==> config.mk <==
export PLATFORM = asap7
export DESIGN_NAME = multicycle_ctrl_unit_flat
export DESIGN_NICKNAME = d
export VERILOG_FILES = /design/src/rtl/multicycle_ctrl_unit_pkg.sv /design/src/rtl/multicycle_ctrl_unit_if.sv /design/src/rtl/multicycle_ctrl_unit_store_strobe_gen.sv /design/src/rtl/multicycle_ctrl_unit.sv /design/src/flat_wrapper.sv
export SDC_FILE = /design/constraint.sdc
export NUM_CORES = 1
export LEC_CHECK = 0
export BUFFER_PORTS_ARGS = -buffer_cell BUFx4_ASAP7_75t_R
export CORE_MARGIN = 1.2
export CORE_UTILIZATION = 52
export CORNER = WC
export CTS_CLUSTER_DIAMETER = 8
export DETAILED_ROUTE_END_ITERATION = 8
export PLACE_DENSITY = 0.88
export SLEW_MARGIN = 5
export SYNTH_ARGS = -nofsm -noshare
export SYNTH_HDL_FRONTEND = slang
export SYNTH_SLANG_ARGS = --single-unit
export TNS_END_PERCENT = 100
==> constraint.sdc <==
# times in ps, capacitances in fF
create_clock -name clk -period 1010 [get_ports clk]
set_input_delay 101 -clock clk [delete_from_list [all_inputs] [get_ports clk]]
set_output_delay 101 -clock clk [all_outputs]
set_load 1 [all_outputs]
==> src/rtl/multicycle_ctrl_unit_pkg.sv <==
// Shared encodings for the multi-cycle control unit: opcodes, datapath control codes,
// FSM states and the load/store func3 legality check.
package multicycle_ctrl_unit_pkg;

    localparam logic [6:0] OP_LOAD   = 7'b0000011;
    localparam logic [6:0] OP_IMM    = 7'b0010011;
    localparam logic [6:0] OP_AUIPC  = 7'b0010111;
    localparam logic [6:0] OP_STORE  = 7'b0100011;
    localparam logic [6:0] OP_REG    = 7'b0110011;
    localparam logic [6:0] OP_LUI    = 7'b0110111;
    localparam logic [6:0] OP_BRANCH = 7'b1100011;
    localparam logic [6:0] OP_JALR   = 7'b1100111;
    localparam logic [6:0] OP_JAL    = 7'b1101111;

    typedef enum logic [2:0] {
        IMM_R = 3'd0,
        IMM_I = 3'd1,
        IMM_S = 3'd2,
        IMM_B = 3'd3,
        IMM_U = 3'd4,
        IMM_J = 3'd5
    } imm_type_e;

    typedef enum logic [1:0] {
        ALU_ADD  = 2'd0,
        ALU_SUB  = 2'd1,
        ALU_FUNC = 2'd2,
        ALU_LUI  = 2'd3
    } alu_op_e;

    typedef enum logic [1:0] {
        BJ_B    = 2'd0,
        BJ_J    = 2'd1,
        BJ_JR   = 2'd2,
        BJ_NONE = 2'd3
    } is_bj_e;

    typedef enum logic [1:0] {
        SIZE_B = 2'd0,
        SIZE_H = 2'd1,
        SIZE_W = 2'd2,
        SIZE_D = 2'd3
    } load_size_e;

    typedef enum logic [1:0] {
        ST_IDLE = 2'd0,
        ST_REQ  = 2'd1,
        ST_WAIT = 2'd2,
        ST_WB   = 2'd3
    } state_e;

    // Doubleword and LWU accesses only exist on the 64-bit datapath.
    function automatic logic mem_func3_legal(input logic is_store, input logic [2:0] f3,
                                             input int xlen);
        logic wide;
        logic ok;
        wide = (xlen == 64);
        ok   = 1'b0;
        if (is_store) begin
            case (f3)
                3'b000, 3'b001, 3'b010: ok = 1'b1;
                3'b011:                 ok = wide;
                default:                ok = 1'b0;
            endcase
        end else begin
            case (f3)
                3'b000, 3'b001, 3'b010, 3'b100, 3'b101: ok = 1'b1;
                3'b011, 3'b110:                         ok = wide;
                default:                                ok = 1'b0;
            endcase
        end
        return ok;
    endfunction

endpackage

==> src/rtl/multicycle_ctrl_unit_if.sv <==
// Instruction-register, datapath-control and data-memory signals of the control unit.
// master is the control unit itself; slave is the datapath/memory side.
interface multicycle_ctrl_unit_if #(
    parameter int XLEN = 32
);
    localparam int STRB_W = XLEN / 8;

    logic              instr_valid;
    logic [6:0]        opcode;
    logic [2:0]        func3;
    logic [XLEN-1:0]   data_addr;
    logic              mem_ready;

    logic [2:0]        imm_type;
    logic [1:0]        alu_op;
    logic              alu_src;
    logic              pc_to_reg_src;
    logic              rd_src;
    logic              mem_to_reg;
    logic [1:0]        is_bj;
    logic              reg_write;
    logic              mem_read;
    logic [STRB_W-1:0] mem_write;
    logic [1:0]        load_size;
    logic              load_unsigned;
    logic              stall;
    logic              instr_done;
    logic              misalign;
    logic              illegal;

    modport master (
        input  instr_valid, opcode, func3, data_addr, mem_ready,
        output imm_type, alu_op, alu_src, pc_to_reg_src, rd_src, mem_to_reg, is_bj,
               reg_write, mem_read, mem_write, load_size, load_unsigned,
               stall, instr_done, misalign, illegal
    );

    modport slave (
        output instr_valid, opcode, func3, data_addr, mem_ready,
        input  imm_type, alu_op, alu_src, pc_to_reg_src, rd_src, mem_to_reg, is_bj,
               reg_write, mem_read, mem_write, load_size, load_unsigned,
               stall, instr_done, misalign, illegal
    );

endinterface

==> src/rtl/multicycle_ctrl_unit_store_strobe_gen.sv <==
// Byte-lane strobe and alignment check for a memory access of the given size
// at the low address bits of the effective address.
module store_strobe_gen
    import multicycle_ctrl_unit_pkg::*;
#(
    parameter int XLEN = 32,
    localparam int STRB_W = XLEN / 8,
    localparam int ADDR_W = $clog2(STRB_W)
) (
    input  load_size_e        size,
    input  logic [ADDR_W-1:0] addr,
    output logic [STRB_W-1:0] strobe,
    output logic              misaligned
);

    always_comb begin
        strobe     = '0;
        misaligned = 1'b0;
        case (size)
            SIZE_B: strobe = STRB_W'(1) << addr;
            SIZE_H: begin
                strobe     = STRB_W'(3) << addr;
                misaligned = addr[0];
            end
            SIZE_W: begin
                strobe     = STRB_W'(4'hF) << addr;
                misaligned = (addr[1:0] != 2'b00);
            end
            default: begin
                strobe     = '1;
                misaligned = (addr != '0);
            end
        endcase
    end

endmodule

==> src/rtl/multicycle_ctrl_unit.sv <==
// Main control for the multi-cycle core: single-cycle decode of non-memory ops and an
// IDLE/REQ/WAIT/WB sequencer for loads and stores that stalls the PC while memory is busy.
module multicycle_ctrl_unit
    import multicycle_ctrl_unit_pkg::*;
#(
    parameter int XLEN          = 32,
    parameter int LOAD_WAIT     = 1,
    parameter int MISALIGN_TRAP = 1
) (
    input logic                   clk,
    input logic                   rst,
    multicycle_ctrl_unit_if.master bus
);

    localparam int STRB_W = XLEN / 8;
    localparam int ADDR_W = $clog2(STRB_W);
    localparam logic [2:0] WAIT_INIT = 3'((LOAD_WAIT > 0) ? LOAD_WAIT - 1 : 0);

    state_e            state_q, state_d;
    logic              is_store_q, is_store_d;
    logic [2:0]        func3_q, func3_d;
    logic [STRB_W-1:0] strobe_q, strobe_d;
    logic [2:0]        wait_cnt_q, wait_cnt_d;

    logic [STRB_W-1:0] strobe;
    logic              misaligned;
    logic              decode_bad;
    logic              unused_addr_hi;

    imm_type_e         imm_type;
    alu_op_e           alu_op;
    is_bj_e            is_bj;
    load_size_e        load_size;
    logic              alu_src;
    logic              pc_to_reg_src;
    logic              rd_src;
    logic              mem_to_reg;
    logic              reg_write;
    logic              mem_read;
    logic [STRB_W-1:0] mem_write;
    logic              load_unsigned;
    logic              stall;
    logic              instr_done;
    logic              misalign;
    logic              illegal;

    assign unused_addr_hi = ^bus.data_addr[XLEN-1:ADDR_W];

    store_strobe_gen #(.XLEN(XLEN)) u_strobe (
        .size       (load_size_e'(bus.func3[1:0])),
        .addr       (bus.data_addr[ADDR_W-1:0]),
        .strobe     (strobe),
        .misaligned (misaligned)
    );

    always_ff @(posedge clk) begin
        if (rst) begin
            state_q    <= ST_IDLE;
            is_store_q <= 1'b0;
            func3_q    <= 3'd0;
            strobe_q   <= '0;
            wait_cnt_q <= 3'd0;
        end else begin
            state_q    <= state_d;
            is_store_q <= is_store_d;
            func3_q    <= func3_d;
            strobe_q   <= strobe_d;
            wait_cnt_q <= wait_cnt_d;
        end
    end

    // Outputs are held at the bubble pattern while rst is high so nothing retires in reset.
    always_comb begin
        state_d       = state_q;
        is_store_d    = is_store_q;
        func3_d       = func3_q;
        strobe_d      = strobe_q;
        wait_cnt_d    = wait_cnt_q;
        decode_bad    = 1'b0;
        imm_type      = IMM_R;
        alu_op        = ALU_ADD;
        is_bj         = BJ_NONE;
        load_size     = SIZE_B;
        alu_src       = 1'b0;
        pc_to_reg_src = 1'b0;
        rd_src        = 1'b0;
        mem_to_reg    = 1'b0;
        reg_write     = 1'b0;
        mem_read      = 1'b0;
        mem_write     = '0;
        load_unsigned = 1'b0;
        stall         = 1'b0;
        instr_done    = 1'b0;
        misalign      = 1'b0;
        illegal       = 1'b0;

        if (!rst) begin
            case (state_q)
                ST_IDLE: begin
                    if (bus.instr_valid) begin
                        case (bus.opcode)
                            OP_REG: begin
                                alu_op     = ALU_FUNC;
                                alu_src    = 1'b1;
                                mem_to_reg = 1'b1;
                                reg_write  = 1'b1;
                                instr_done = 1'b1;
                            end
                            OP_IMM: begin
                                imm_type   = IMM_I;
                                alu_op     = ALU_FUNC;
                                mem_to_reg = 1'b1;
                                reg_write  = 1'b1;
                                instr_done = 1'b1;
                            end
                            OP_JALR: begin
                                if (bus.func3 == 3'b000) begin
                                    imm_type   = IMM_I;
                                    rd_src     = 1'b1;
                                    mem_to_reg = 1'b1;
                                    is_bj      = BJ_JR;
                                    reg_write  = 1'b1;
                                    instr_done = 1'b1;
                                end else begin
                                    decode_bad = 1'b1;
                                end
                            end
                            OP_BRANCH: begin
                                if (bus.func3[2:1] != 2'b01) begin
                                    imm_type   = IMM_B;
                                    alu_op     = ALU_SUB;
                                    alu_src    = 1'b1;
                                    mem_to_reg = 1'b1;
                                    is_bj      = BJ_B;
                                    instr_done = 1'b1;
                                end else begin
                                    decode_bad = 1'b1;
                                end
                            end
                            OP_AUIPC: begin
                                imm_type      = IMM_U;
                                pc_to_reg_src = 1'b1;
                                rd_src        = 1'b1;
                                mem_to_reg    = 1'b1;
                                reg_write     = 1'b1;
                                instr_done    = 1'b1;
                            end
                            OP_LUI: begin
                                imm_type   = IMM_U;
                                alu_op     = ALU_LUI;
                                mem_to_reg = 1'b1;
                                reg_write  = 1'b1;
                                instr_done = 1'b1;
                            end
                            OP_JAL: begin
                                imm_type   = IMM_J;
                                rd_src     = 1'b1;
                                mem_to_reg = 1'b1;
                                is_bj      = BJ_J;
                                reg_write  = 1'b1;
                                instr_done = 1'b1;
                            end
                            OP_LOAD, OP_STORE: begin
                                if (!mem_func3_legal(bus.opcode == OP_STORE, bus.func3, XLEN)) begin
                                    decode_bad = 1'b1;
                                end else begin
                                    imm_type = (bus.opcode == OP_STORE) ? IMM_S : IMM_I;
                                    if (misaligned) begin
                                        instr_done = 1'b1;
                                        misalign   = (MISALIGN_TRAP != 0);
                                    end else begin
                                        stall      = 1'b1;
                                        is_store_d = (bus.opcode == OP_STORE);
                                        func3_d    = bus.func3;
                                        strobe_d   = (bus.opcode == OP_STORE) ? strobe : '0;
                                        state_d    = ST_REQ;
                                    end
                                end
                            end
                            default: decode_bad = 1'b1;
                        endcase
                        if (decode_bad) begin
                            illegal    = 1'b1;
                            instr_done = 1'b1;
                        end
                    end
                end
                ST_REQ: begin
                    stall = 1'b1;
                    if (is_store_q) begin
                        imm_type  = IMM_S;
                        mem_write = strobe_q;
                    end else begin
                        imm_type      = IMM_I;
                        mem_read      = 1'b1;
                        load_size     = load_size_e'(func3_q[1:0]);
                        load_unsigned = func3_q[2];
                    end
                    if (bus.mem_ready) begin
                        if (is_store_q) begin
                            stall      = 1'b0;
                            instr_done = 1'b1;
                            state_d    = ST_IDLE;
                        end else if (LOAD_WAIT > 0) begin
                            wait_cnt_d = WAIT_INIT;
                            state_d    = ST_WAIT;
                        end else begin
                            state_d = ST_WB;
                        end
                    end
                end
                ST_WAIT: begin
                    stall         = 1'b1;
                    imm_type      = IMM_I;
                    load_size     = load_size_e'(func3_q[1:0]);
                    load_unsigned = func3_q[2];
                    if (wait_cnt_q == 3'd0) begin
                        state_d = ST_WB;
                    end else begin
                        wait_cnt_d = wait_cnt_q - 3'd1;
                    end
                end
                ST_WB: begin
                    imm_type      = IMM_I;
                    load_size     = load_size_e'(func3_q[1:0]);
                    load_unsigned = func3_q[2];
                    reg_write     = 1'b1;
                    instr_done    = 1'b1;
                    state_d       = ST_IDLE;
                end
                default: state_d = ST_IDLE;
            endcase
        end
    end

    assign bus.imm_type      = imm_type;
    assign bus.alu_op        = alu_op;
    assign bus.alu_src       = alu_src;
    assign bus.pc_to_reg_src = pc_to_reg_src;
    assign bus.rd_src        = rd_src;
    assign bus.mem_to_reg    = mem_to_reg;
    assign bus.is_bj         = is_bj;
    assign bus.reg_write     = reg_write;
    assign bus.mem_read      = mem_read;
    assign bus.mem_write     = mem_write;
    assign bus.load_size     = load_size;
    assign bus.load_unsigned = load_unsigned;
    assign bus.stall         = stall;
    assign bus.instr_done    = instr_done;
    assign bus.misalign      = misalign;
    assign bus.illegal       = illegal;

endmodule

==> src/flat_wrapper.sv <==
// flat-port wrapper written by rule: the top's interface ports become plain ports
module multicycle_ctrl_unit_flat import multicycle_ctrl_unit_pkg::*;
#(
    parameter int XLEN          = 32,
    parameter int LOAD_WAIT     = 1,
    parameter int MISALIGN_TRAP = 1
)
  (clk, rst, bus_instr_valid, bus_opcode, bus_func3, bus_data_addr, bus_mem_ready, bus_imm_type, bus_alu_op, bus_alu_src, bus_pc_to_reg_src, bus_rd_src, bus_mem_to_reg, bus_is_bj, bus_reg_write, bus_mem_read, bus_mem_write, bus_load_size, bus_load_unsigned, bus_stall, bus_instr_done, bus_misalign, bus_illegal);
  multicycle_ctrl_unit_if #(.XLEN(XLEN)) bus_i ();
  input logic clk;
  input logic rst;
  input wire logic [$bits(bus_i.instr_valid)-1:0] bus_instr_valid;
  input wire logic [$bits(bus_i.opcode)-1:0] bus_opcode;
  input wire logic [$bits(bus_i.func3)-1:0] bus_func3;
  input wire logic [$bits(bus_i.data_addr)-1:0] bus_data_addr;
  input wire logic [$bits(bus_i.mem_ready)-1:0] bus_mem_ready;
  output wire logic [$bits(bus_i.imm_type)-1:0] bus_imm_type;
  output wire logic [$bits(bus_i.alu_op)-1:0] bus_alu_op;
  output wire logic [$bits(bus_i.alu_src)-1:0] bus_alu_src;
  output wire logic [$bits(bus_i.pc_to_reg_src)-1:0] bus_pc_to_reg_src;
  output wire logic [$bits(bus_i.rd_src)-1:0] bus_rd_src;
  output wire logic [$bits(bus_i.mem_to_reg)-1:0] bus_mem_to_reg;
  output wire logic [$bits(bus_i.is_bj)-1:0] bus_is_bj;
  output wire logic [$bits(bus_i.reg_write)-1:0] bus_reg_write;
  output wire logic [$bits(bus_i.mem_read)-1:0] bus_mem_read;
  output wire logic [$bits(bus_i.mem_write)-1:0] bus_mem_write;
  output wire logic [$bits(bus_i.load_size)-1:0] bus_load_size;
  output wire logic [$bits(bus_i.load_unsigned)-1:0] bus_load_unsigned;
  output wire logic [$bits(bus_i.stall)-1:0] bus_stall;
  output wire logic [$bits(bus_i.instr_done)-1:0] bus_instr_done;
  output wire logic [$bits(bus_i.misalign)-1:0] bus_misalign;
  output wire logic [$bits(bus_i.illegal)-1:0] bus_illegal;
  assign bus_i.instr_valid = bus_instr_valid;
  assign bus_i.opcode = bus_opcode;
  assign bus_i.func3 = bus_func3;
  assign bus_i.data_addr = bus_data_addr;
  assign bus_i.mem_ready = bus_mem_ready;
  assign bus_imm_type = bus_i.imm_type;
  assign bus_alu_op = bus_i.alu_op;
  assign bus_alu_src = bus_i.alu_src;
  assign bus_pc_to_reg_src = bus_i.pc_to_reg_src;
  assign bus_rd_src = bus_i.rd_src;
  assign bus_mem_to_reg = bus_i.mem_to_reg;
  assign bus_is_bj = bus_i.is_bj;
  assign bus_reg_write = bus_i.reg_write;
  assign bus_mem_read = bus_i.mem_read;
  assign bus_mem_write = bus_i.mem_write;
  assign bus_load_size = bus_i.load_size;
  assign bus_load_unsigned = bus_i.load_unsigned;
  assign bus_stall = bus_i.stall;
  assign bus_instr_done = bus_i.instr_done;
  assign bus_misalign = bus_i.misalign;
  assign bus_illegal = bus_i.illegal;
  multicycle_ctrl_unit #(.XLEN(XLEN), .LOAD_WAIT(LOAD_WAIT), .MISALIGN_TRAP(MISALIGN_TRAP)) u_core (.clk(clk), .rst(rst), .bus(bus_i));
endmodule
==> results of run 1 <==
==> metal layers <==
| layer | vias up | global-route usage | share of wire |
|---|---|---|---|
| M1 | 633 | - | - |
| M2 | 830 | 0.154 | 0.38 |
| M3 | 102 | 0.141 | 0.49 |
| M4 | 27 | 0.0318 | 0.088 |
| M5 | 0 | 0.0118 | 0.035 |
| M6 | 0 | 0 | 0 |
| M7 | - | 0 | 0 |
==> synthesized netlist by cell type, types with 2 or more instances <==
library cell	count	area, um2
INVx1	20	0.875
NOR2x1	15	1.31
OA21x2	14	1.43
DFFHQNx1	13	3.79
OA211x2	13	1.52
AND3x1	12	1.05
NAND2x1	12	1.05
AO21x1	11	0.962
BUFx2	9	0.656
AND2x2	8	0.700
OR3x1	6	0.525
BUFx6f	4	0.583
OR4x1	4	0.408
BUFx8	3	0.525
OAI21x1	3	0.350
AND4x1	2	0.204
AND4x2	2	0.233
AND5x1	2	0.233
AO32x1	2	0.233
OR2x2	2	0.175
OR5x1	2	0.233
==> power by group <==
group	total [mW]	switching, mW	internal [mW]
registers	0.0120	0.0000374	0.0119
clock network	0.00978	0.00417	0.00561
logic	0.00601	0.00291	0.00278
total	0.0278	0.00712	0.0203
==> logic make-up after synthesis <==
group,Yosys count,synth area share
buffers and inverters,37,0.148
flip-flops,13,0.206
AND/OR/NAND/NOR,71,0.371
AO/OA/AOI/OAI,47,0.275
==> worst reg2reg max path: cells and delay by family (launching register included) <==
kind               cells  stage delay (ps)
AOI/OAI and AO/OA      2               93
DFF                    1              138
and+or+nand+nor        2              161
==> metrics by stage <==
step / hold slack [ps] / power, mW / setup WS, ps
6_report: 66.4 / 0.0278 / 425
5_1_grt: 67.2 / 0.0285 / 414
4_1_cts: 66.6 / 0.0278 / 427
3_5_place_dp: 119 / 0.0185 / 429
3_3_place_gp: 118 / 0.0184 / 433
2_1_floorplan: 115 / 0.0165 / 541
==> layout make-up <==
cell class                 instances  area share
multi-input combinational        118       0.535
timing repair buffer              39       0.180
sequential                        13       0.171
tap                               42      0.0553
inverter                          20      0.0395
clock buffer                       4      0.0191
==> state kept, by name (all words and copies together), names as in the netlist <==
| signal | cells |
|---|---|
| u_core.strobe_q | 4 |
| u_core.func3_q | 3 |
| u_core.wait_cnt_q | 3 |
| u_core.state_q | 2 |
| u_core.is_store_q | 1 |
==> path summary, 6_finish.rpt <==
check / to / slack [ps] / startpoint / depth (start not counted)
setup / recovery: bus_stall / 425 / bus_data_addr[0] / 7
hold / removal: u_core.state_q[1] / 66 / rst / 2
setup reg to reg: u_core.strobe_q[3] / 600 / u_core.state_q[0] / 4
hold reg to reg: u_core.strobe_q[3] / 119 / u_core.strobe_q[3] / 2
==> cell usage in the layout (no fill, tap or decap), types with 2 or more instances in the layout <==
master / netlist / final
OR3x1: 6 / 6
AO21x1: 11 / 11
OR4x1: 4 / 4
OR5x1: 2 / 2
AND4x2: 2 / 2
AND2x2: 8 / 8
OA211x2: 13 / 13
OAI21x1: 3 / 3
AND3x1: 12 / 12
AND5x1: 2 / 2
BUFx4: 0 / 39
OA21x2: 14 / 14
INVx1: 20 / 20
AO32x1: 2 / 2
NAND2x1: 12 / 12
NOR2x1: 15 / 15
AND4x1: 2 / 2
OR2x2: 2 / 2
DFFHQNx1: 13 / 13
BUFx2: 9 / 3
==> results.md, run 1 <==
Clocking:
- The number of levels the H-tree was split into is 1.
- No sink is reached through more buffers than the 2 on the longest clock path.
- After clock tree synthesis, the clock-pin slew on the worst setup and hold paths is between 30 and 40 ps.
- Clock latency on the worst-skew pair, taken at its later pin, is ~62 ps.
- Counting every sink on the clock net gives 13.
- In this run, post-CTS repair resized a total of 0 instances.
- The library cell used as clock root buffer is BUFx2.
- The setup fix buffers added after clock tree synthesis is 0.
- TritonCTS built the clock tree.
- The CTS buffer count is 3.
- The hold-fix buffer count after cts is 0.

Placed design:
- After detailed placement, the design holds a cell count of 232.
- The standard cell area after detailed placement is between 20 and 25 um2.
- The global placer's final weighted congestion is ~0.49.
- The HPWL after detailed placement is 321 um.
- During placement, the flow inserted port buffers numbering 39.

Power and ir drop:
- In this run the power density over the cells is approximately 1300 nW/um2.
- The static power due to leakage is around 360 nW.
- The highest ir drop seen on vdd is 1550 uV.

STA:
- The pin slew with the least headroom to its limit is between 100 and 150 ps.
- The hold violation total from the final report is 0.
- Of the available clock period, the critical path in the final layout requires 0.580.
- Headroom to the max-slew limit came out at 0.576.
- Derived from the worst setup path, the maximum achievable clock frequency is 1.71 GHz.
- The minimum clock period after layout is roughly 600 ps.
- The setup-violating endpoint count in the final report is 0.
- Across the routed clock network, the largest skew measured is ~4.2 ps.
- The count of final max-slew check failures is 0.
- Setup repair after global routing left no endpoint under its margin.
- Setup total negative slack on the finished layout was measured at 0 ps.

Layout:
- The proportion of layout cells with a drive suffix above 1 is 0.448.
- The final core utilization is 0.664.
- The filler cells instantiated in the layout total approximately 200.
- The area of the multi-input gates is approximately 12 um2.
- For this run, the number of standard cells in the final layout without fillers is between 200 and 250.
- Compared with the post-synthesis result, the final layout area differs by 20.6%.
- The finished cells cover about 22 um2.
- The number of antenna repair diodes is 0.
- The net count reported at finish is around 240.
- The total area of sequential cells is roughly 3.8 um2.

Synthesis:
- The total nets after synthesis is 214.
- The commonest register cell after synthesis is DFFHQNx1.
- The average size of a mapped cell is about 0.11 um2.
- The async set-or-reset flop fraction in the synthesized netlist is 0.
- Synthesis inferred 13 register bits.
- Of the synthesized area, sequential elements account for 0.206.
- The synthesized area is approximately 18 um2.
- The number of distinct library cells after synthesis is 30.
- For this run, the number of Yosys warnings is 1.
- After technology mapping, the gate count stands at around 170.

Worst hold path:
- In this run the worst hold path is classified as in2reg.

Setup path:
- The largest fanout on the critical path is 8.
- In this design, the largest share of critical-path delay is due to simple AND/OR/NAND/NOR gates.
- The launching element type of the critical path is an input pin.
- The slowest stage of the critical path belongs to the cell OR5x1.
- The endpoint class of the critical path is a primary output.
- For this run, the slowest stage of the critical path takes ~110 ps.
- The most common cell type on the critical path is BUFx4.
- Data on the critical path is required at its endpoint by around 910 ps.
- The critical path is of the in2out type.
- The buffers plus inverters on the worst setup path is 2.
- Data on the critical path arrives at its endpoint at between 400 and 500 ps.
- The critical path goes through BUFx4 -> OR2x6 -> AO22x2 -> OR5x1 -> OA211x2 -> NOR2x2 -> BUFx4.

Floorplan:
- The vertical die dimension is ~8.3 um.
- The die is between 8 and 9 um wide.
- The initial cell density of the core is 0.550.
- The number of standard-cell rows in the floorplan is 21.
- The core region area is 33.4 um2.
- The die covers around 70 um2.
- During I/O placement, the number of pins put on the boundary was 70.

GRT:
- The first global-routing pass estimated between 600 and 700 um of wire.
- The overall global routing resource usage is 0.0698.
- Global routing finished with a remaining overflow of 0.
- The pin count of the biggest net entering global routing is 15.
- The via count of the first global-routing pass is 1,454.

Routing:
- After detailed routing, the number of remaining DRC violations is 0.
- The initial DRC count is 21.
- The total number of vias is 1,592.
- The total iterations of the first detailed-routing run is 2.
- After detailed routing, the M3 layer carries just under 200 um of wire.
- Detailed routing placed a total of 35 um of wire on M4.
- The routed wirelength normalized by instance count is around 1.7 um.
- The count of nets left with antenna violations after detail routing is 0.
- The detailed-routing wirelength on M2 is 152 um.
- The wire length after detailed routing is 399 um.
- Dividing the detail-routed via count by the number of cells gives 6.75.

Job:
- Across the run, the number of max-cap violations was 0.

Status:
- The run finished with clean final reports.
Note: power is estimated with default switching activity, not from simulation.
==> run 2: changes to the inputs <==
--- a/config.mk
+++ b/config.mk
@@ -7,11 +7,11 @@
 export LEC_CHECK = 0
 export BUFFER_PORTS_ARGS = -buffer_cell BUFx4_ASAP7_75t_R
 export CORE_MARGIN = 1.2
-export CORE_UTILIZATION = 52
+export CORE_UTILIZATION = 48
 export CORNER = WC
 export CTS_CLUSTER_DIAMETER = 8
 export DETAILED_ROUTE_END_ITERATION = 8
-export PLACE_DENSITY = 0.88
+export PLACE_DENSITY = 0.82
 export SLEW_MARGIN = 5
 export SYNTH_ARGS = -nofsm -noshare
 export SYNTH_HDL_FRONTEND = slang
==> constraint.sdc (replaced) <==
# times in ps, capacitances in fF
create_clock -name clk -period 590 [get_ports clk]
set_input_delay 59 -clock clk [delete_from_list [all_inputs] [get_ports clk]]
set_output_delay 59 -clock clk [all_outputs]
set_load 1 [all_outputs]
==> run 2 against run 1 <==
  * Combinational power rose by 70%
  * Register-to-register slack got worse by 420 ps
  * Flip-flop and latch count did not move
  * Worst hold slack got worse by 42 ps
  * Core utilization fell by 4.9 points
  * Sequential share of layout area fell by 0.10 points
  * Wire length fell by 2.5%
  * Setup slack got worse by 380 ps
  * Critical path type is now reg2out
  * Largest cell class unchanged
==> results.md, run 2 (synthesis results as in run 1) <==
Layout:
- The register containing the most flip-flops in the final layout was u_core.strobe_q (unchanged).
- The final core utilization is 0.615 (was 0.664).
- Largest registers ranked by flip-flop count: u_core.strobe_q x4, u_core.func3_q x3, u_core.wait_cnt_q x3 (unchanged).
- The number of antenna repair diodes was 0 (unchanged).
- The area of the multi-input gates came to 11.9 um2 (unchanged).
- The area growth from synthesis to final layout is 21.3% (was 20.6%).
- The commonest non-fill, non-tap cell in the layout was BUFx4 (unchanged).
- The proportion of layout cells with a drive suffix above 1 is 0.451 (was 0.448).
- The net count reported at finish was 242 (was 241).
- The summed area of non-filler cells in the final layout is 22.3 um2 (was 22.1 um2).
- The total area of sequential cells is 3.79 um2 (unchanged).
- The filler cell count is 212 (was 199).
- The flip-flop count of the largest register, all copies and words added is 4 (unchanged).
- Leading cell types in the layout, fill and taps excluded: BUFx4, INVx1, NOR2x1 (unchanged).

Setup path:
- The type of the worst setup path is reg2out (was in2out).
- The endpoint class of the critical path is a primary output (unchanged).
- The family of cells with the greatest summed delay on the critical path is simple AND/OR/NAND/NOR gates (unchanged).
- The slowest library cell on the worst path is DFFHQNx1 (was OR5x1).
- The largest fanout on the critical path is 14 (was 8).
- The number of cell instances on the worst register-to-register path is 4 (unchanged).
- The setup slack of the worst register-to-register path came to 181 ps (was 600 ps).
- The launching element type of the critical path is a flop (was input pin).
- The buffers plus inverters on the worst setup path came to 1 (was 2).
- The largest stage delay on the critical path was 134 ps (was 114 ps).
- The critical path data arrival time is 482 ps (was 484 ps).
- The required arrival time at the worst endpoint is 531 ps (was 909 ps).
- Cell-by-cell listing of the critical path: AND3x1 -> AND2x2 -> AND3x4 -> AO21x1 -> OR3x1 -> BUFx4 (was BUFx4 -> OR2x6 -> AO22x2 -> OR5x1 -> OA211x2 -> NOR2x2 -> BUFx4).
- The critical path depth in cells came to 6 (was 7).

Routing:
- The total number of vias was 1,586 (was 1,592).
- The routed wirelength normalized by instance count is 1.63 um (was 1.69 um).
- The count of nets left with antenna violations after detail routing is 0 (unchanged).
- The wire length after detailed routing is 389 um (was 399 um).
- The total iterations of the first detailed-routing run is 3 (was 2).
- The total DRC errors in the routed layout is 0 (unchanged).
- The initial DRC count is 39 (was 21).
- The detail-routed via count per cell is 6.64 (was 6.75).

Worst hold path:
- The worst hold path stage count is 2 (unchanged).
- The worst hold path class is in2reg (unchanged).

Floorplan:
- The die span in x is 8.59 um (was 8.34 um).
- The number of standard-cell rows in the floorplan is 22 (was 21).
- The vertical die dimension is 8.59 um (was 8.34 um).
- The core region area is 36.2 um2 (was 33.4 um2).
- The number of I/O pins came to 70 (unchanged).
- The total die area is 73.7 um2 (was 69.6 um2).
- The initial cell density of the core is 0.507 (was 0.550).

Placed design:
- The HPWL after detailed placement is 328 um (was 321 um).
- The number of I/O port buffers is 39 (unchanged).
- The standard cell area after detailed placement is 21.9 um2 (was 21.7 um2).
- The global placer's final weighted congestion is 0.478 (was 0.488).

Power and ir drop:
- The power per standard cell area is 2130 nW/um2 (was 1260 nW/um2).
- The total power after layout came to 0.0474 mW (was 0.0278 mW).
- The static power due to leakage is 357 nW (was 356 nW).
- The highest ir drop seen on vdd is 630 uV (was 1550 uV).

STA:
- The worst path needs between 500 and 600 ps of the cycle, external delays included.
- The pin slew with the least headroom to its limit was 137 ps (was 136 ps).
- The count of final max-slew check failures was 0 (unchanged).
- The total negative slack was 0 ps (unchanged).
- Unrepaired setup endpoints after global routing: no (unchanged).
- The hold violation total from the final report came to 0 (unchanged).
- The setup-violating endpoint count in the final report is 0 (unchanged).
- The achievable frequency is about 1.9 GHz.
- In the finished design, the share of the clock period the worst path needs comes to 0.916.
- The largest clock skew in the final design is 4.55 ps (was 4.18 ps).
- The worst max-slew margin expressed relative to the limit came to 0.573 (was 0.576).

Clocking:
- The TritonCTS clock tree was built (unchanged).
- The worst-skew pair later-pin latency was 63 ps (was 62 ps).
- The post-CTS clock slew at the launch and capture registers of the worst setup and hold paths is 39 ps (about the same).
- The post-cts resize count was 0 (unchanged).
- The hold-fix buffer count after cts is 0 (unchanged).
- The library cell used as clock root buffer was BUFx2 (unchanged).
- The clock tree buffer depth is 2 (unchanged).
- The setup fix buffers added after clock tree synthesis is 0 (unchanged).
- The CTS buffer count came to 3 (unchanged).
- The number of sinks driven by the clock tree came to 13 (unchanged).
- The number of levels the H-tree was split into is 1 (unchanged).

GRT:
- The overall global routing resource usage came to 0.0669 (was 0.0698).
- The first-pass GRT wire length is 672 um (was 641 um).
- The via count of the first global-routing pass is 1,523 (was 1,454).
- The pin count of the biggest net entering global routing is 15 (unchanged).
- The global route total overflow is 0 (unchanged).

Status:
- Result of the run: completed (unchanged).

Job:
- The number of maximum-capacitance violations is 0 (unchanged).
[run 2: per-layer routing]
metal | vias to the layer above | share of wire | global-route usage | wire length, um
M7 | - | 0 | 0 | 0
M6 | 0 | 0 | 0 | 0
M5 | 0 | 0.036 | 0.0164 | 14
M4 | 27 | 0.095 | 0.0294 | 37
M3 | 106 | 0.50 | 0.139 | 195
M2 | 818 | 0.37 | 0.138 | 142
M1 | 635 | - | - | -
[run 2: layout make-up]
class | instances | share of cell area
Clock buffer | 4 | 0.0190
Multi-Input combinational cell | 118 | 0.532
Timing Repair Buffer | 40 | 0.182
Inverter | 20 | 0.0393
Tap cell | 44 | 0.0576
Sequential cell | 13 | 0.170
[run 2: final timing paths]
check,start,to
setup / recovery,u_core.state_q[0],bus_reg_write
setup reg to reg,u_core.state_q[0],u_core.strobe_q[3]
hold reg to reg,u_core.strobe_q[0],u_core.strobe_q[0]
hold / removal,rst,u_core.state_q[1]
[run 2: power breakdown]
part           total [mW]  leakage, nW  switching (mW)  internal [mW]
Combinational      0.0102          317         0.00501        0.00483
Sequential         0.0205         32.5       0.0000641         0.0205
Clock              0.0167         7.07         0.00711        0.00960
Total              0.0474          357          0.0122         0.0349
[run 2: metrics by stage]
step                      std cells  hold slack, ps  setup slack (ps)
final                           239            24.7              49.5
after global routing            239            24.1              35.4
after CTS                       239            24.9              51.2
after detailed placement        235            98.2              91.9
after global placement          235            97.0              95.8
after floorplan                 168            86.3               205
==> run 3: changes to the inputs <==
--- a/config.mk
+++ b/config.mk
@@ -7,11 +7,11 @@
 export LEC_CHECK = 0
 export BUFFER_PORTS_ARGS = -buffer_cell BUFx4_ASAP7_75t_R
 export CORE_MARGIN = 1.2
-export CORE_UTILIZATION = 48
+export CORE_UTILIZATION = 43
 export CORNER = WC
 export CTS_CLUSTER_DIAMETER = 8
 export DETAILED_ROUTE_END_ITERATION = 8
-export PLACE_DENSITY = 0.82
+export PLACE_DENSITY = 0.78
 export SLEW_MARGIN = 5
 export SYNTH_ARGS = -nofsm -noshare
 export SYNTH_HDL_FRONTEND = slang
==> constraint.sdc (replaced) <==
# times in ps, capacitances in fF
create_clock -name clk -period 454 [get_ports clk]
set_input_delay 45.4 -clock clk [delete_from_list [all_inputs] [get_ports clk]]
set_output_delay 45.4 -clock clk [all_outputs]
set_load 1 [all_outputs]
==> run 3 against run 2 <==
  * The flow now finishes with violations (negative setup slack)
  * Power grew 19%
  * Critical path depth is the same
  * Wire length grew 7.5%
  * Worst hold slack lost 13 ps
  * Setup slack lost 50 ps
  * Core utilization shrank 4.0 points
  * Non-clock buffer count grew 9
  * Sequential share of layout area shrank 0.61 points
  * Global-route usage shrank 0.35 points
  * Flip-flop and latch count is the same
  * Critical path type unchanged
==> results.md, run 3 (synthesis results as in run 1) <==
STA:
- The count of final max-slew check failures came to 0 (unchanged).
- The largest clock skew in the final design is 5.32 ps (was 4.55 ps).
- Derived from the worst setup path, the maximum achievable clock frequency is between 2 and 2.5 GHz.
- The worst max-slew margin expressed relative to the limit is 0.622 (was 0.573).
- The smallest clock period supported by the final layout is computed as approximately 450 ps.
- Unrepaired setup endpoints after global routing: yes (was no).
- Of the available clock period, the critical path in the final layout requires 1.00.
- The worst setup slack after layout was -0.178 ps (was 49.5 ps).
- The setup-violating endpoint count in the final report is 1 (was 0).
- The pin slew with the least headroom to its limit is 121 ps (was 137 ps).
- The hold violation total from the final report is 0 (unchanged).

Clocking:
- The post-CTS clock slew at the launch and capture registers of the worst setup and hold paths is 39 ps (about the same).
- The TritonCTS clock tree was built (unchanged).
- The number of levels the H-tree was split into is 1 (unchanged).
- The worst-skew pair later-pin latency is 62 ps (was 63 ps).
- The library cell used as clock root buffer is BUFx2 (unchanged).
- The CTS buffer count is 3 (unchanged).
- The clock tree buffer depth was 2 (unchanged).
- The hold-fix buffer count after cts was 0 (unchanged).
- The number of sinks driven by the clock tree came to 13 (unchanged).

Layout:
- Leading cell types in the layout, fill and taps excluded: BUFx4, INVx1, NOR2x1 (unchanged).
- The summed area of non-filler cells in the final layout is 23.1 um2 (was 22.3 um2).
- The flip-flop count of the largest register, all copies and words added is 4 (unchanged).
- Largest registers ranked by flip-flop count: u_core.strobe_q x4, u_core.func3_q x3, u_core.wait_cnt_q x3 (unchanged).
- The final core utilization was 0.574 (was 0.615).
- The number of antenna repair diodes is 0 (unchanged).
- The area growth from synthesis to final layout is 25.8% (was 21.3%).
- The register containing the most flip-flops in the final layout is u_core.strobe_q (unchanged).
- The total area of sequential cells came to 3.79 um2 (unchanged).
- The area of the multi-input gates is 12.0 um2 (was 11.9 um2).
- The proportion of layout cells with a drive suffix above 1 came to 0.485 (was 0.451).
- The filler cell count came to 210 (was 212).
- The commonest non-fill, non-tap cell in the layout is BUFx4 (unchanged).
- The net count reported at finish was 251 (was 242).

Setup path:
- The endpoint class of the critical path is a primary output (unchanged).
- The critical path data arrival time is 409 ps (was 482 ps).
- The launching element type of the critical path is a flop (unchanged).
- The slowest library cell on the worst path is DFFHQNx1 (unchanged).
- The largest stage delay on the critical path is 102 ps (was 134 ps).
- The source of the critical timing path was u_core.state_q[1] (was u_core.state_q[0]).
- The origin of the critical flop-to-flop path is u_core.state_q[1] (was u_core.state_q[0]).
- The type of the worst setup path is reg2out (unchanged).
- Cell-by-cell listing of the critical path: BUFx3 -> NAND2x2 -> OR5x1 -> OA211x2 -> NOR2x2 -> BUFx6f (was AND3x1 -> AND2x2 -> AND3x4 -> AO21x1 -> OR3x1 -> BUFx4).
- The largest fanout on the critical path is 4 (was 14).
- The required arrival time at the worst endpoint came to 409 ps (was 531 ps).

Placed design:
- The number of I/O port buffers was 39 (unchanged).
- The global placer's final weighted congestion is 0.500 (was 0.478).
- The HPWL after detailed placement is 329 um (was 328 um).
- The standard cell area after detailed placement came to 22.1 um2 (was 21.9 um2).

Floorplan:
- The number of standard-cell rows in the floorplan was 23 (was 22).
- The vertical die dimension is 8.94 um (was 8.59 um).
- The initial cell density of the core came to 0.457 (was 0.507).
- The core region area is 40.2 um2 (was 36.2 um2).
- The number of I/O pins is 70 (unchanged).
- The total die area is 79.9 um2 (was 73.7 um2).
- The die span in x is 8.94 um (was 8.59 um).

Job:
- The number of maximum-capacitance violations is 0 (unchanged).

Routing:
- The detailed-routing wirelength on M2 is 146 um (was 142 um).
- The initial DRC count is 26 (was 39).
- The total number of vias came to 1,647 (was 1,586).
- The count of nets left with antenna violations after detail routing is 0 (unchanged).
- The wire length after detailed routing is 418 um (was 389 um).
- The routed wirelength normalized by instance count was 1.67 um (was 1.63 um).
- The routed wire length on M3 is 202 um (was 195 um).
- The total iterations of the first detailed-routing run came to 2 (was 3).
- The detail-routed via count per cell is 6.59 (was 6.64).
- The total DRC errors in the routed layout is 0 (unchanged).
- The M4 routed wirelength is 49 um (was 37 um).

GRT:
- The pin count of the biggest net entering global routing came to 14 (was 15).
- The first-pass GRT wire length is 665 um (was 672 um).
- The global-route layer with the greatest usage is M2 (was M3).
- The M2 usage came to 0.134 (was 0.138).
- The via count of the first global-routing pass is 1,531 (was 1,523).
- The global route total overflow is 0 (unchanged).
- The M3 track utilization from global routing came to 0.132 (was 0.139).
- The overall global routing resource usage came to 0.0634 (was 0.0669).
- The M4 usage in global routing is 0.0282 (was 0.0294).

Power and ir drop:
- The total power after layout came to 0.0563 mW (was 0.0474 mW).
- The highest ir drop seen on vdd came to 761 uV (was 630 uV).
- The static power due to leakage was 375 nW (was 357 nW).
- The power per standard cell area is 2440 nW/um2 (was 2130 nW/um2).

Status:
- Result of the run: complete, but fails checks (was completed).
- The final reports fail on negative setup slack.

Worst hold path:
- The critical hold path startpoint was rst (unchanged).
- The worst hold path class was in2reg (unchanged).
run 3: worst max-delay path, delay by kind of cell, from the launching register on:
family	cells	cell delay (ps)
flip-flops	1	102
buffers and inverters	2	67
AO/OA/AOI/OAI	1	67
AND/OR/NAND/NOR	3	108
run 3: layout make-up:
class	count	area share
Sequential cell	13	0.164
Tap cell	46	0.0580
Timing Repair Buffer	49	0.209
Multi-Input combinational cell	118	0.519
Inverter	20	0.0379
Clock buffer	4	0.0126
run 3: stage by stage:
| stage | hold slack, ps | setup slack, ps | TNS, ps | instances |
|---|---|---|---|---|
| floorplan | 72.7 | 92.7 | 0 | 168 |
| global placement | 83.7 | 39.3 | 0 | 240 |
| finish | 11.7 | -0.178 | -0.178 | 250 |
| detailed placement | 84.4 | 36.3 | 0 | 240 |
| global route | 10.4 | -16.0 | -24.3 | 250 |
| CTS | 10.8 | -2.43 | -2.43 | 248 |
run 3: timing repair:
| item | in CTS | in global routing |
|---|---|---|
| resized for setup | 3 | 5 |
| setup endpoints to repair | 6 | 3 |
| pin swaps | 1 | 4 |
| setup buffers | 4 | 2 |
run 3: metal layers:
metal / part of all wire / up-vias
M4: 0.12 / 27
M5: 0.048 / 0
M7: 0 / -
M1: - / 653
M3: 0.48 / 122
M6: 0 / 0
M2: 0.35 / 845
run 3: final timing paths:
check	end	cells past startpoint	slack, ps
worst min-delay path	u_core.state_q[1]	2	12
worst max register to register	u_core.strobe_q[1]	6	41
worst min register to register	u_core.strobe_q[0]	2	120
worst max-delay path	bus_stall	6	-0.2
run 3: where the power goes:
| group | total [mW] | internal, mW | switching, mW |
|---|---|---|---|
| combinational | 0.0140 | 0.00685 | 0.00682 |
| clock | 0.0156 | 0.00695 | 0.00869 |
| sequential | 0.0267 | 0.0266 | 0.0000318 |
| total | 0.0563 | 0.0404 | 0.0155 |
